### src/rtl/lane_bypass_regfile.sv
// ---------------------------------------------------------------------------
// lane_bypass_regfile
//
// Multi-lane register file with a result-tracking pipeline and operand
// bypass network for an N-issue in-order core. Every issued instruction
// occupies one entry per stage S1..SDEPTH. Its result is captured from the
// lane ALU (non-loads, while in S1) or from the lane data memory (loads,
// while in S2). It commits to the architectural registers when it leaves
// SDEPTH. Operands are served from the youngest in-flight producer. If that
// value is not yet available, or an older lane of the same bundle writes the
// source, the lane and every younger lane are held back.
//
// Issue handshake: decode offers iss_valid per lane and the block answers
// with iss_accept, a thermometer prefix starting at lane 0. A lane that
// offers but is not accepted must be offered again, unchanged, on the next
// cycle. The block keeps no record of lanes it did not accept.
//
// Ports
//   clk, rst       rising-edge clock, asynchronous active-high reset
//   iss_valid      per lane: the lane holds an instruction this cycle
//   iss_wen        per lane: the instruction writes iss_rd
//   iss_load       per lane: the result comes from mem_data in S2
//   iss_rd         per lane destination register (RW bits per lane)
//   iss_rs_a/b     per lane source registers (RW bits per lane)
//   iss_accept     per lane: the lane issues this cycle
//   op_a/op_b      per lane bypassed source values (WIDTH bits per lane)
//   ex_data        per lane ALU result for that lane's S1 entry
//   mem_data       per lane load result for that lane's S2 entry
//   dbg_raddr      debug read address
//   dbg_rdata      architectural register value only, with no bypass
// ---------------------------------------------------------------------------
module lane_bypass_regfile #(
  parameter int WIDTH = 16,
  parameter int NREGS = 8,
  parameter int LANES = 2,
  parameter int DEPTH = 3,
  localparam int RW = $clog2(NREGS)
) (
  input  logic                   clk,
  input  logic                   rst,
  input  logic [LANES-1:0]       iss_valid,
  input  logic [LANES-1:0]       iss_wen,
  input  logic [LANES-1:0]       iss_load,
  input  logic [LANES*RW-1:0]    iss_rd,
  input  logic [LANES*RW-1:0]    iss_rs_a,
  input  logic [LANES*RW-1:0]    iss_rs_b,
  output logic [LANES-1:0]       iss_accept,
  output logic [LANES*WIDTH-1:0] op_a,
  output logic [LANES*WIDTH-1:0] op_b,
  input  logic [LANES*WIDTH-1:0] ex_data,
  input  logic [LANES*WIDTH-1:0] mem_data,
  input  logic [RW-1:0]          dbg_raddr,
  output logic [WIDTH-1:0]       dbg_rdata
);

  // In-flight entries. Index 0 is S1 and index DEPTH-1 is SDEPTH.
  logic [LANES-1:0] r_valid [DEPTH];
  logic [LANES-1:0] r_wen   [DEPTH];
  logic [LANES-1:0] r_load  [DEPTH];
  logic [LANES-1:0] r_have  [DEPTH];
  logic [RW-1:0]    r_rd    [DEPTH][LANES];
  logic [WIDTH-1:0] r_data  [DEPTH][LANES];

  // Architectural register state
  logic [WIDTH-1:0] r_regs [NREGS];

  // Current result of each entry: the latched value once captured,
  // otherwise the value being delivered this cycle. An S1 entry reads
  // ex_data. A load still waiting in S2 reads mem_data.
  logic [WIDTH-1:0]       w_fwd [DEPTH][LANES];
  logic [LANES-1:0]       w_hazard;
  logic [LANES-1:0]       w_accept;
  logic [LANES*WIDTH-1:0] w_op_a;
  logic [LANES*WIDTH-1:0] w_op_b;
  logic                   w_chain;

  always_comb begin
    for (int k = 0; k < DEPTH; k++) begin
      for (int l = 0; l < LANES; l++) begin
        if (r_have[k][l]) begin
          w_fwd[k][l] = r_data[k][l];
        end else if (k == 0) begin
          w_fwd[k][l] = ex_data[l*WIDTH +: WIDTH];
        end else begin
          w_fwd[k][l] = mem_data[l*WIDTH +: WIDTH];
        end
      end
    end
  end

  // Operand selection. The stage scan runs from oldest to youngest, so the
  // youngest matching producer is the last one assigned and therefore wins.
  // Within a stage the higher lane is younger.
  always_comb begin
    logic [RW-1:0]    w_src;
    logic             w_hz;
    logic [WIDTH-1:0] w_val;
    w_hazard = '0;
    w_op_a   = '0;
    w_op_b   = '0;
    w_src    = '0;
    w_hz     = 1'b0;
    w_val    = '0;
    for (int j = 0; j < LANES; j++) begin
      for (int s = 0; s < 2; s++) begin
        w_src = (s == 0) ? iss_rs_a[j*RW +: RW] : iss_rs_b[j*RW +: RW];
        w_val = r_regs[w_src];
        w_hz  = 1'b0;
        for (int k = DEPTH - 1; k >= 0; k--) begin
          for (int l = 0; l < LANES; l++) begin
            if (r_valid[k][l] && r_wen[k][l] && (r_rd[k][l] == w_src)) begin
              // A load in S1 has no data yet, so this is the load-use stall.
              w_hz  = (k == 0) && r_load[k][l];
              w_val = w_fwd[k][l];
            end
          end
        end
        // An older lane of the same bundle writing this source cannot be
        // forwarded, because its result does not exist until it reaches S1.
        for (int i = 0; i < j; i++) begin
          if (iss_valid[i] && iss_wen[i] && (iss_rd[i*RW +: RW] == w_src)) begin
            w_hz = 1'b1;
          end
        end
        if (w_hz) begin
          w_hazard[j] = 1'b1;
        end
        if (s == 0) begin
          w_op_a[j*WIDTH +: WIDTH] = w_val;
        end else begin
          w_op_b[j*WIDTH +: WIDTH] = w_val;
        end
      end
    end
  end

  // In-order issue. Once one lane stalls, every younger lane stalls too.
  always_comb begin
    w_chain  = 1'b1;
    w_accept = '0;
    for (int j = 0; j < LANES; j++) begin
      w_chain     = w_chain & iss_valid[j] & ~w_hazard[j];
      w_accept[j] = w_chain;
    end
  end

  always_ff @(posedge clk or posedge rst) begin
    if (rst) begin
      for (int k = 0; k < DEPTH; k++) begin
        r_valid[k] <= '0;
        r_wen[k]   <= '0;
        r_load[k]  <= '0;
        r_have[k]  <= '0;
        for (int l = 0; l < LANES; l++) begin
          r_rd[k][l]   <= '0;
          r_data[k][l] <= '0;
        end
      end
      for (int r = 0; r < NREGS; r++) begin
        r_regs[r] <= '0;
      end
    end else begin
      // S1 is loaded from the issue ports. Lanes that were not accepted
      // enter as bubbles.
      r_valid[0] <= w_accept;
      r_wen[0]   <= iss_wen;
      r_load[0]  <= iss_load;
      r_have[0]  <= '0;
      for (int l = 0; l < LANES; l++) begin
        r_rd[0][l]   <= iss_rd[l*RW +: RW];
        r_data[0][l] <= '0;
      end
      // Each stage advances. Results are captured on the way out of S1
      // for non-loads and on the way out of S2 for loads.
      for (int k = 1; k < DEPTH; k++) begin
        r_valid[k] <= r_valid[k-1];
        r_wen[k]   <= r_wen[k-1];
        r_load[k]  <= r_load[k-1];
        for (int l = 0; l < LANES; l++) begin
          r_rd[k][l]   <= r_rd[k-1][l];
          r_data[k][l] <= w_fwd[k-1][l];
          r_have[k][l] <= r_have[k-1][l] |
                          ((k == 1) & ~r_load[k-1][l]) |
                          ((k == 2) &  r_load[k-1][l]);
        end
      end
      // Commit from SDEPTH. Lanes are visited in ascending order, so the
      // highest lane is written last and wins a same-register collision.
      for (int l = 0; l < LANES; l++) begin
        if (r_valid[DEPTH-1][l] && r_wen[DEPTH-1][l]) begin
          r_regs[r_rd[DEPTH-1][l]] <= w_fwd[DEPTH-1][l];
        end
      end
    end
  end

  assign iss_accept = w_accept;
  assign op_a       = w_op_a;
  assign op_b       = w_op_b;
  assign dbg_rdata  = r_regs[dbg_raddr];

endmodule

### config.mk
export PLATFORM = ihp-sg13g2
export DESIGN_NAME = lane_bypass_regfile
export DESIGN_NICKNAME = d
export VERILOG_FILES = /design/src/rtl/lane_bypass_regfile.sv
export SDC_FILE = /design/constraint.sdc
export NUM_CORES = 1
export LEC_CHECK = 0
export BUFFER_PORTS_ARGS = -buffer_cell sg13g2_buf_2
export CORE_UTILIZATION = 45
export DETAILED_ROUTE_END_ITERATION = 10
export GPL_TIMING_DRIVEN = 0
export MAX_ROUTING_LAYER = Metal4
export RECOVER_POWER = 100
export SLEW_MARGIN = 20
export SYNTH_ARGS = -nofsm -noshare
export SYNTH_HDL_FRONTEND = slang
export SYNTH_SLANG_ARGS = --single-unit
### constraint.sdc
create_clock -name clk -period 5 [get_ports clk]
set_input_delay 0.5 -clock clk [delete_from_list [all_inputs] [get_ports clk]]
set_output_delay 0.5 -clock clk [all_outputs]
set_load 0.005 [all_outputs]
==> summary.txt, run 1 <==
Global route
  • GRT Residual Overflow: 0
  • Overall Global Routing Usage: 23.0%
  • Largest net degree at the start of global routing: 11
  • First-pass GRT wire length: 184,000 µm
  • Vias in the first global route: 20,060
  • Initial antenna violation count: 0

Final layout
  • Diode count: 0
  • Layout area overhead: 12.7%
  • Fin nets: 2,770
  • Core Util, Final: 51.5%
  • Fraction of layout cells with a size suffix above 1: 10.5%
  • Fin cells: 2,679
  • Filler cell count: 4,477

Critical path
  • Startpoint Class: input port
  • Setup crit end kind: output pin
  • CP Launch Point: iss_rs_a[3]
  • CP Buf/Inv Count: 8
  • R2r setup slk: 3120 ps
  • CP Cell Sequence: buf_8 -> buf_1 -> buf_1 -> buf_1 -> buf_1 -> buf_1 -> buf_1 -> mux2_1 -> a22oi_1 -> nand3_1 -> nand2_1 -> a22oi_1 -> buf_1
  • Req. time, crit path: 4500 ps
  • CP max stage delay: 460 ps
  • Critical Path AT: 3410 ps
  • Critical-path maximum fanout: 8
  • Most used cell, CP: buf_1
  • Worst R2R Start: r_rd[1]$_DFF_PP0_
  • Slowest stage cell, crit path: buf_1
  • Crit path max-delay family: buffers and inverters
  • Critical path class: in2out

Timing
  • RSZ-0062 raised after global routing: no
  • Post-route setup slack: 1090 ps
  • Slew HR: 78.4%
  • Setup Skew: 6.49 ps
  • Tcrit/Tclk final: 78.1%
  • Crit path time final: 3910 ps
  • Slew Viols, Final: 0
  • Hold Fails Final Rpt: 0
  • Worst-Margin Slew: 541 ps
  • FMAX: 256 MHz
  • Hold slack: 204 ps
  • Max-fanout violation count: 0
  • Endpoints failing setup: 0

Job
  • Max_cap viols: 0

Worst hold path
  • Worst hold path type: reg2reg
  • Min-delay src: r_rd[11]$_DFF_PP0_

Pwr
  • Pwr dens: 172 mW/mm²
  • Leak: 2670 nW
  • Total chip power: 0.00701 W
  • Peak supply drop: 2.63 mV

Clock tree
  • CTS tree: built
  • Clock Latency Late Sink: 270 ps
  • Clock buffer count from CTS: 38
  • Clock-pin slew on the worst setup and hold paths: 30 ps
  • Maximum buffer depth of the clock tree: 3
  • Hold-fix buffers at CTS: 0
  • Root Buffer: buf_16
  • Clk sinks: 230
  • H-tree Lvls: 3
  • Post-CTS sizing: 0
  • # Post-CTS Setup Buffers: 0

Synthesis
  • Area contributors post-synth: dfrbpq_1 31%, mux4_1 14%, mux2_1 9.0%
  • Mapped Cells: 2,226
  • Leading area contributor after synthesis: dfrbpq_1
  • Seq cells post-synth: 230
  • Synth warnings: 1
  • Mapped Nets: 2,319
  • Post-synth top area share: 31.2%
  • Top-count cell post-synth: dfrbpq_1
  • Syn_area_per_cell: 16.2 µm²
  • Post-synthesis sequential area ratio: 31.2%
  • Cell Area, Synth: 0.0362 mm²
  • Post-synth top flop: dfrbpq_1
  • Top post-synthesis cells by count: 230 x dfrbpq_1, 227 x o21ai_1, 226 x a21oi_1
  • Netlist cell types: 35

Placed design
  • Gpl congestion: 0.811
  • Post-DP HPWL: 113,000 µm
  • Input/output buffers: 163
  • Cell count after placement: 2,635
  • Post-Place Setup Slack: 1520 ps

Routing
  • Pre-antenna DRT Iters: 5
  • Via density: 8.28
  • Wire length on Metal3: 52,100 µm
  • Drt wl/cell: 49.7 µm
  • Metal2 Routed Length: 57,500 µm
  • Post-route ant nets: 0
  • Vias: 22,175
  • Initial DRC Count: 3,193
  • # DRC: 0
  • Final wirelength: 133,000 µm
  • Metal4 WL: 23,600 µm

Die
  • Core area: 0.0792 mm²
  • Io pins: 175
  • Placement Rows: 74
  • Tap Count: 0
  • Die ar.: 0.101 mm²
  • Die Ht: 319 µm
  • Die Wd: 319 µm
  • Starting Density: 45.7%

Status
  • Status: complete, no violations
==> area by class of cell <==
type	instances	area [µm²]	area share (%)
inverters	24	131	0.320
flip-flops and latches	230	11300	27.6
clock buffers	41	1860	4.56
clock inverters	1	7.26	0.0178
repair buffers	411	3120	7.65
plain buffers	439	3940	9.65
multi-input cells	1533	20500	50.2
==> routing by layer <==
metal   vias to the layer above  part of all wire (%)  track usage [%]
Metal5                        -                     0                -
Metal3                     2326                    39             22.7
Metal1                     9340                     -                -
Metal2                    10509                    43             40.9
Metal4                        0                    18             5.35
==> cell families (layout without fill, tap and decap cells) <==
logic type | Yosys count | in the layout | synth area share (%)
muxes | 310 | 310 | 22.8
xor gates and xnor gates | 78 | 78 | 3.13
buffers and inverters | 463 | 916 | 12.0
and+or+nand+nor | 439 | 439 | 10.4
AOI/OAI and AO/OA | 706 | 706 | 20.5
DFF | 230 | 230 | 31.2
==> flip-flops by register name (all words and copies together), names as in the netlist <==
| signal | count |
|---|---|
| r_regs | 128 |
| r_data | 64 |
| r_rd | 18 |
| r_valid | 6 |
| r_wen | 6 |
| r_have | 4 |
| r_load | 4 |
==> worst paths after layout <==
| kind | endpoint | cells after the start |
|---|---|---|
| setup / recovery | op_a[23] | 13 |
| hold reg to reg | r_rd[5]$_DFF_PP0_ | 0 |
| max in group asynchronous | r_data[26]$_DFF_PP0_ | 7 |
| min in group asynchronous | r_regs[91]$_DFF_PP0_ | 4 |
| hold / removal | r_rd[5]$_DFF_PP0_ | 0 |
| setup reg to reg | r_regs[69]$_DFF_PP0_ | 8 |
==> layout by cell type, fill, tap and decap left out, types with 72 or more instances in the layout <==
master	count
buf_1	617
a221oi_1	138
mux4_1	131
dfrbpq_1	230
a22oi_1	105
nor2_1	151
mux2_1	179
buf_2	177
a21oi_1	236
nand2b_1	72
nand2_1	87
o21ai_1	227
==> stage by stage <==
stage,area (µm²),setup TNS [ps]
finish,40800,0
global route,40800,0
CTS,41300,0
detailed placement,39400,0
global placement,37700,-292140
floorplan,36200,0
==> report_power, final <==
part | switching [W] | internal, W
sequential | 0.0000469 | 0.00287
combinational | 0.00130 | 0.000975
clock | 0.000621 | 0.00119
total | 0.00197 | 0.00504
No activity file was read; power rests on OpenSTA's default activity.
==> inputs of run 2 (changes only) <==
ABC_AREA = 1   (was unset)
clock period = 4 ns   (was 5 ns; I/O delays follow)
==> run 2 against run 1 <==
Effect of this change: sequential cell count did not move; power increased by 26%; non-clock buffer count increased by 7; hold slack worse by 1.2 ps; sequential share of layout area shrank 3.3 points; clock skew up 6.6 ps.
==> summary.txt, run 2 <==
Status
  • Status: complete, no violations

Synthesis
  • Cell Area, Synth: 0.0419 mm² (+16%)
  • Area contributors post-synth: dfrbpq_1 27%, a21oi_1 11%, nand2_1 11%
  • Mapped Cells: 3,325 (+49%)
  • Netlist cell types: 34 (-2.9%)
  • Seq cells post-synth: 230 (unchanged)
  • Top-count cell post-synth: nand2_1
  • Leading area contributor after synthesis: dfrbpq_1
  • Post-synth top flop: dfrbpq_1
  • Post-synth top area share: 26.9% (-4.3 points)
  • Top post-synthesis cells by count: 638 x nand2_1, 520 x a21oi_1, 355 x o21ai_1
  • Syn_area_per_cell: 12.6 µm² (-22%)
  • Post-synthesis sequential area ratio: 26.9% (-4.3 points)
  • Mapped Nets: 3,418 (+47%)
  • Synth warnings: 1 (unchanged)

Final layout
  • Biggest regs: r_regs: 128 flops, r_data: 64 flops, r_rd: 18 flops
  • Most frequent cells in the layout: 654 x nand2_1, 523 x a21oi_1, 521 x buf_1, 355 x o21ai_1, 347 x nand3_1
  • Commonest non-fill, non-tap cell in the layout: nand2_1
  • Biggest register: r_regs
  • Layout area overhead: 10.4%
  • Max reg flops: 128 (unchanged)
  • Fraction of layout cells with a size suffix above 1: 17.9% (+7.4 points)
  • Core Util, Final: 50.2% (-1.3 points)
  • Fin cells: 3,817 (+42%)
  • Fin nets: 3,908 (+41%)
  • Diode count: 0 (unchanged)

Timing
  • Post-route setup slack: 534 ps (-561 ps)
  • RSZ-0062 raised after global routing: no
  • Hold Fails Final Rpt: 0 (unchanged)
  • Endpoints failing setup: 0 (unchanged)
  • Tcrit/Tclk final: 86.6%
  • Slew HR: 77.3% (-1.2 points)
  • Worst-Margin Slew: 570 ps (+29.5 ps)
  • Setup Skew: 13.1 ps (+6.65 ps)
  • Slew Viols, Final: 0 (unchanged)
  • Setup TNS Final: 0 ps (unchanged)
  • Crit path time final: 3470 ps
  • Max-fanout violation count: 0 (unchanged)
  • FMAX: 289 MHz

Pwr
  • Leak: 3140 nW (+18%)
  • Peak supply drop: 10.8 mV (+310%)
  • Pwr dens: 191 mW/mm² (+11%)

Die
  • Die Ht: 340 µm (+6.8%)
  • Core area: 0.0922 mm² (+16%)
  • Starting Density: 45.5% (-0.19 points)
  • Die Wd: 340 µm (+6.8%)
  • Tap Count: 0 (unchanged)
  • Placement Rows: 80 (+8.1%)
  • Io pins: 175 (unchanged)
  • Die ar.: 0.116 mm² (+14%)

Critical path
  • CP Buf/Inv Count: 11 (+3)
  • CP Cell Sequence: buf_2 -> buf_16 -> buf_1 -> inv_1 -> buf_16 -> buf_1 -> a21oi_1 -> nand2_1 -> nor2_1 -> buf_1 -> buf_1 -> buf_1 -> buf_1 -> a21oi_1 -> nand2_2 -> nand2_2 -> o21ai_1 -> buf_1
  • CP max stage delay: 280 ps (-180 ps)
  • Critical Path AT: 3070 ps (-340 ps)
  • Slowest stage cell, crit path: buf_1
  • Setup crit end kind: output pin
  • R2R depth: 9 (+1)
  • Startpoint Class: input port
  • Critical-path maximum fanout: 8 (unchanged)
  • Most used cell, CP: buf_1
  • Crit path max-delay family: buffers and inverters
  • Critical path class: in2out
  • CP Depth: 18 (+5)
  • Req. time, crit path: 3600 ps (-900 ps)

Clock tree
  • Maximum buffer depth of the clock tree: 3 (unchanged)
  • CTS tree: built
  • # Post-CTS Setup Buffers: 0 (unchanged)
  • H-tree Lvls: 3 (unchanged)
  • Root Buffer: buf_16
  • Clk sinks: 230 (unchanged)
  • Clock-pin slew on the worst setup and hold paths: 20 ps (about the same)
  • Hold-fix buffers at CTS: 0 (unchanged)
  • Post-CTS sizing: 0 (unchanged)
  • Clock buffer count from CTS: 38 (unchanged)
  • Clock Latency Late Sink: 280 ps (about the same)

Placed design
  • Gpl congestion: 0.830 (+2.3%)
  • Input/output buffers: 161 (-1.2%)
  • Post-Place Setup Slack: 957 ps (-563 ps)
  • Cell count after placement: 3,775 (+43%)
  • Post-DP HPWL: 145,000 µm (+28%)

Routing
  • Final wirelength: 173,000 µm (+30%)
  • Via density: 7.52 (-9.1%)
  • Drt wl/cell: 45.3 µm (-8.9%)
  • Post-route ant nets: 0 (unchanged)
  • Vias: 28,720 (+30%)
  • Initial DRC Count: 4,254 (+33%)
  • Pre-antenna DRT Iters: 6 (+1)
  • # DRC: 0 (unchanged)

Global route
  • Overall Global Routing Usage: 26.1% (+3.2 points)
  • First-pass GRT wire length: 234,000 µm (+28%)
  • Initial antenna violation count: 0 (unchanged)
  • Largest net degree at the start of global routing: 9 (-2)
  • Vias in the first global route: 25,988 (+30%)
  • GRT Residual Overflow: 0 (unchanged)

Job
  • Max_cap viols: 0 (unchanged)

Worst hold path
  • Worst hold path type: reg2reg
  • Hold path cells: 0 (unchanged)
==> run 2: final cells by class <==
type	instances	area [µm²]
inverter	267	1820
timing repair buffer	450	3430
buffer	407	6040
multi-input combinational	2421	21800
fill	5756	45900
sequential	230	11300
clock buffer	41	1860
clock inverter	1	7.26
==> run 2: report_power, final <==
part / internal [W] / total [W] / switching (W)
Sequential: 0.00360 / 0.00373 / 0.000129
Combinational: 0.000892 / 0.00277 / 0.00187
Clock: 0.00149 / 0.00232 / 0.000826
Total: 0.00599 / 0.00882 / 0.00283
==> run 2: per-stage QoR <==
step	total power, W	hold WS, ps	instance area (µm²)
after floorplan	0.00539	192	41900
after global placement	0.00630	194	43400
after detailed placement	0.00641	196	45500
after CTS	0.00870	154	47300
after global routing	0.00905	150	46300
final	0.00882	203	46300
==> run 2: worst paths after layout <==
check                           slack, ps                  from                    to
worst min register to register        200  r_valid[3]$_DFF_PP0_  r_valid[1]$_DFF_PP0_
min in group asynchronous             910                   rst  r_data[48]$_DFF_PP0_
worst max register to register       1450     r_rd[5]$_DFF_PP0_  r_regs[82]$_DFF_PP0_
max in group asynchronous            1910                   rst  r_data[53]$_DFF_PP0_
worst min-delay path                  200  r_valid[3]$_DFF_PP0_  r_valid[1]$_DFF_PP0_
worst max-delay path                  530           iss_rs_a[5]              op_a[29]
==> run 2: logic make-up (layout without fill, tap and decap cells) <==
logic type	after synthesis	count (layout)	synth area share, %
XOR/XNOR	46	46	1.59
AO/OA/AOI/OAI	1012	1012	23.1
flip-flops	230	230	26.9
AND/OR/NAND/NOR	1362	1362	27.7
multiplexers	1	1	0.0433
buffers and inverters	674	1166	20.7
==> run 2: per-layer routing <==
| metal | track usage (%) | vias to the layer above | wire, µm |
|---|---|---|---|
| Metal1 | - | 12159 | - |
| Metal3 | 29.4 | 3139 | 75400 |
| Metal5 | - | - | 0 |
| Metal4 | 4.44 | 0 | 32800 |
| Metal2 | 43.7 | 13422 | 64800 |
==> inputs of run 3 (changes only) <==
CORE_UTILIZATION = 51   (was 45)
PLACE_DENSITY = 0.69   (was unset)
==> run 3 against run 2 <==
Effect of this change: cell count about the same; clock skew increased by 2.2 ps; register-to-register slack improved by 30 ps; critical path type unchanged; largest cell class unchanged; largest power group unchanged; sequential share of layout area about the same; critical endpoint is now op_a[28].
==> summary.txt, run 3 (same netlist as run 2, synthesis figures left out) <==
Routing
  • Uppermost layer routed: Metal4
  • Vias: 29,292 (+2.0%)
  • Wire length on Metal3: 73,900 µm (-2.0%)
  • Pre-antenna DRT Iters: 9 (+3)
  • Initial DRC Count: 4,980 (+17%)
  • Post-route ant nets: 0 (unchanged)
  • Metal2 Routed Length: 65,400 µm (+0.81%)
  • Metal4 WL: 36,400 µm (+11%)
  • Final wirelength: 176,000 µm (+1.5%)
  • Drt wl/cell: 46.0 µm (+1.5%)
  • Via density: 7.67 (+2.0%)
  • # DRC: 0 (unchanged)

Placed design
  • Cell count after placement: 3,773 (-0.053%)
  • Post-DP HPWL: 148,000 µm (+2.1%)
  • Post-Place Setup Slack: 894 ps (-62.9 ps)
  • Input/output buffers: 161 (unchanged)
  • Area post-placement: 0.0455 mm² (about the same)
  • Gpl congestion: 0.859 (+3.5%)

Die
  • Starting Density: 51.7% (+6.2 points)
  • Die Ht: 322 µm (-5.4%)
  • Core area: 0.0811 mm² (-12%)
  • Tap Count: 0 (unchanged)
  • Die Wd: 322 µm (-5.4%)
  • Io pins: 175 (unchanged)
  • Die ar.: 0.103 mm² (-11%)
  • Placement Rows: 75 (-6.3%)

Status
  • Status: complete, no violations

Critical path
  • Slowest stage cell, crit path: buf_1
  • CP Buf/Inv Count: 10 (-1)
  • Critical path class: in2out
  • Worst R2R Start: r_rd[5]$_DFF_PP0_
  • Setup crit end kind: output pin
  • Critical-path maximum fanout: 8 (unchanged)
  • Startpoint Class: input port
  • CP max stage delay: 280 ps (about the same)
  • Req. time, crit path: 3600 ps (about the same)
  • R2r setup slk: 1480 ps (+30 ps)
  • R2R depth: 10 (+1)
  • RR Endpoint: r_regs[42]$_DFF_PP0_
  • Crit path max-delay family: buffers and inverters
  • CP Cell Sequence: buf_2 -> buf_16 -> buf_1 -> buf_1 -> buf_1 -> a22oi_1 -> o21ai_1 -> nor2_1 -> buf_1 -> buf_1 -> buf_1 -> buf_1 -> a21oi_1 -> nand2_2 -> nand2_2 -> o21ai_1 -> buf_2
  • Most used cell, CP: buf_1
  • Critical Path AT: 3060 ps (about the same)

Clock tree
  • Post-CTS sizing: 0 (unchanged)
  • H-tree Lvls: 3 (unchanged)
  • # Post-CTS Setup Buffers: 0 (unchanged)
  • Root Buffer: buf_16
  • Clk sinks: 230 (unchanged)
  • CTS tree: built
  • Clock buffer count from CTS: 38 (unchanged)
  • Maximum buffer depth of the clock tree: 3 (unchanged)
  • Hold-fix buffers at CTS: 0 (unchanged)
  • Clock-pin slew on the worst setup and hold paths: 30 ps (about the same)
  • Clock Latency Late Sink: 290 ps (about the same)

Pwr
  • Total chip power: 0.00883 W (+0.10%)
  • Peak supply drop: 10.4 mV (-3.6%)
  • Pwr dens: 191 mW/mm² (+0.23%)
  • Leak: 2490 nW (-21%)

Timing
  • Max-fanout violation count: 0 (unchanged)
  • Worst-Margin Slew: 577 ps (+6.88 ps)
  • Post-route setup slack: 545 ps (+10.5 ps)
  • Endpoints failing setup: 0 (unchanged)
  • Setup TNS Final: 0 ps (unchanged)
  • RSZ-0062 raised after global routing: no
  • Crit path time final: 3460 ps (-10.5 ps)
  • Slew HR: 77.0% (-0.27 points)
  • Tcrit/Tclk final: 86.4% (-0.26 points)
  • Setup Skew: 15.4 ps (+2.25 ps)
  • Hold Fails Final Rpt: 0 (unchanged)
  • Slew Viols, Final: 0 (unchanged)
  • FMAX: 289 MHz (+0.30%)

Final layout
  • Fin cells: 3,818 (+0.026%)
  • Max reg flops: 128 (unchanged)
  • Fin nets: 3,908 (unchanged)
  • Filler cell count: 4,749 (-17%)
  • Layout area overhead: 10.3%
  • Biggest register: r_regs
  • Fraction of layout cells with a size suffix above 1: 17.7% (-0.18 points)
  • Biggest regs: r_regs: 128 flops, r_data: 64 flops, r_rd: 18 flops
  • Commonest non-fill, non-tap cell in the layout: nand2_1
  • Most frequent cells in the layout: 651 x nand2_1, 528 x buf_1, 524 x a21oi_1, 355 x o21ai_1, 347 x nand3_1
  • Final Instance Area: 0.0462 mm² (-0.13%)

Global route
  • First-pass GRT wire length: 238,000 µm (+1.8%)
  • Largest net degree at the start of global routing: 11 (+2)
  • Initial antenna violation count: 0 (unchanged)
  • Overall Global Routing Usage: 29.9% (+3.7 points)
  • GRT Residual Overflow: 0 (unchanged)
  • Vias in the first global route: 26,139 (+0.58%)

Worst hold path
  • Hold path cells: 0 (unchanged)
  • Min-delay src: r_rd[14]$_DFF_PP0_
  • Worst hold path type: reg2reg
  • Endpoint, Worst Hold: r_rd[8]$_DFF_PP0_

Job
  • Max_cap viols: 0 (unchanged)
## run 3: cell types whose count changed in the layout (fill, tap and decap cells not counted), moves of 3 or more
cell / previous run / this run
nand2_1: 654 / 651
buf_2: 153 / 145
buf_1: 521 / 528
buf_4: 62 / 65
nor2_2: 16 / 13
nand2_2: 194 / 197
nor2_1: 81 / 84
## run 3: power breakdown
group	internal, W	switching (W)	total [W]
combinational	0.000889	0.00189	0.00278
sequential	0.00360	0.000128	0.00373
clock	0.00149	0.000828	0.00232
total	0.00599	0.00284	0.00883
## run 3: how the worst max path moves through the flow
| stage | from | to | slack, ps | cells past startpoint |
|---|---|---|---|---|
| after floorplan | rst | r_data[0]$_DFF_PP0_ | 1420 | 1 |
| after global placement | rst | r_regs[76]$_DFF_PP0_ | 380 | 2 |
| after detailed placement | iss_rs_a[5] | op_a[28] | 890 | 17 |
| after CTS | iss_rs_a[5] | op_a[28] | 880 | 17 |
| after global routing | r_have[0]$_DFF_PP0_ | op_b[5] | 420 | 17 |
| final | iss_rs_a[5] | op_a[28] | 540 | 17 |
## run 3: per-stage QoR
| step | utilization [%] | hold slack [ps] |
|---|---|---|
| 3_3_place_gp | 53.5 | 194 |
| 4_1_cts | 58.4 | 174 |
| 5_1_grt | 57.0 | 166 |
| 6_report | 57.0 | 201 |
| 3_5_place_dp | 56.1 | 196 |
| 2_1_floorplan | - | 192 |
## run 3: final cells by class
cell class / instances / area, µm² / share of cell area, %
plain buffers: 407 / 5970 / 12.9
inverters: 267 / 1810 / 3.92
flip-flops and latches: 230 / 11300 / 24.4
diodes: 1 / 5.44 / 0.0118
clock inverters: 1 / 7.26 / 0.0157
multi-input cells: 2421 / 21900 / 47.3
repair buffers: 450 / 3420 / 7.41
clock buffers: 41 / 1860 / 4.02
## run 3: routing by layer
metal,up-vias,track usage (%)
Metal2,13685,50.3
Metal3,3437,32.6
Metal4,0,5.99
Metal5,-,-
Metal1,12170,-
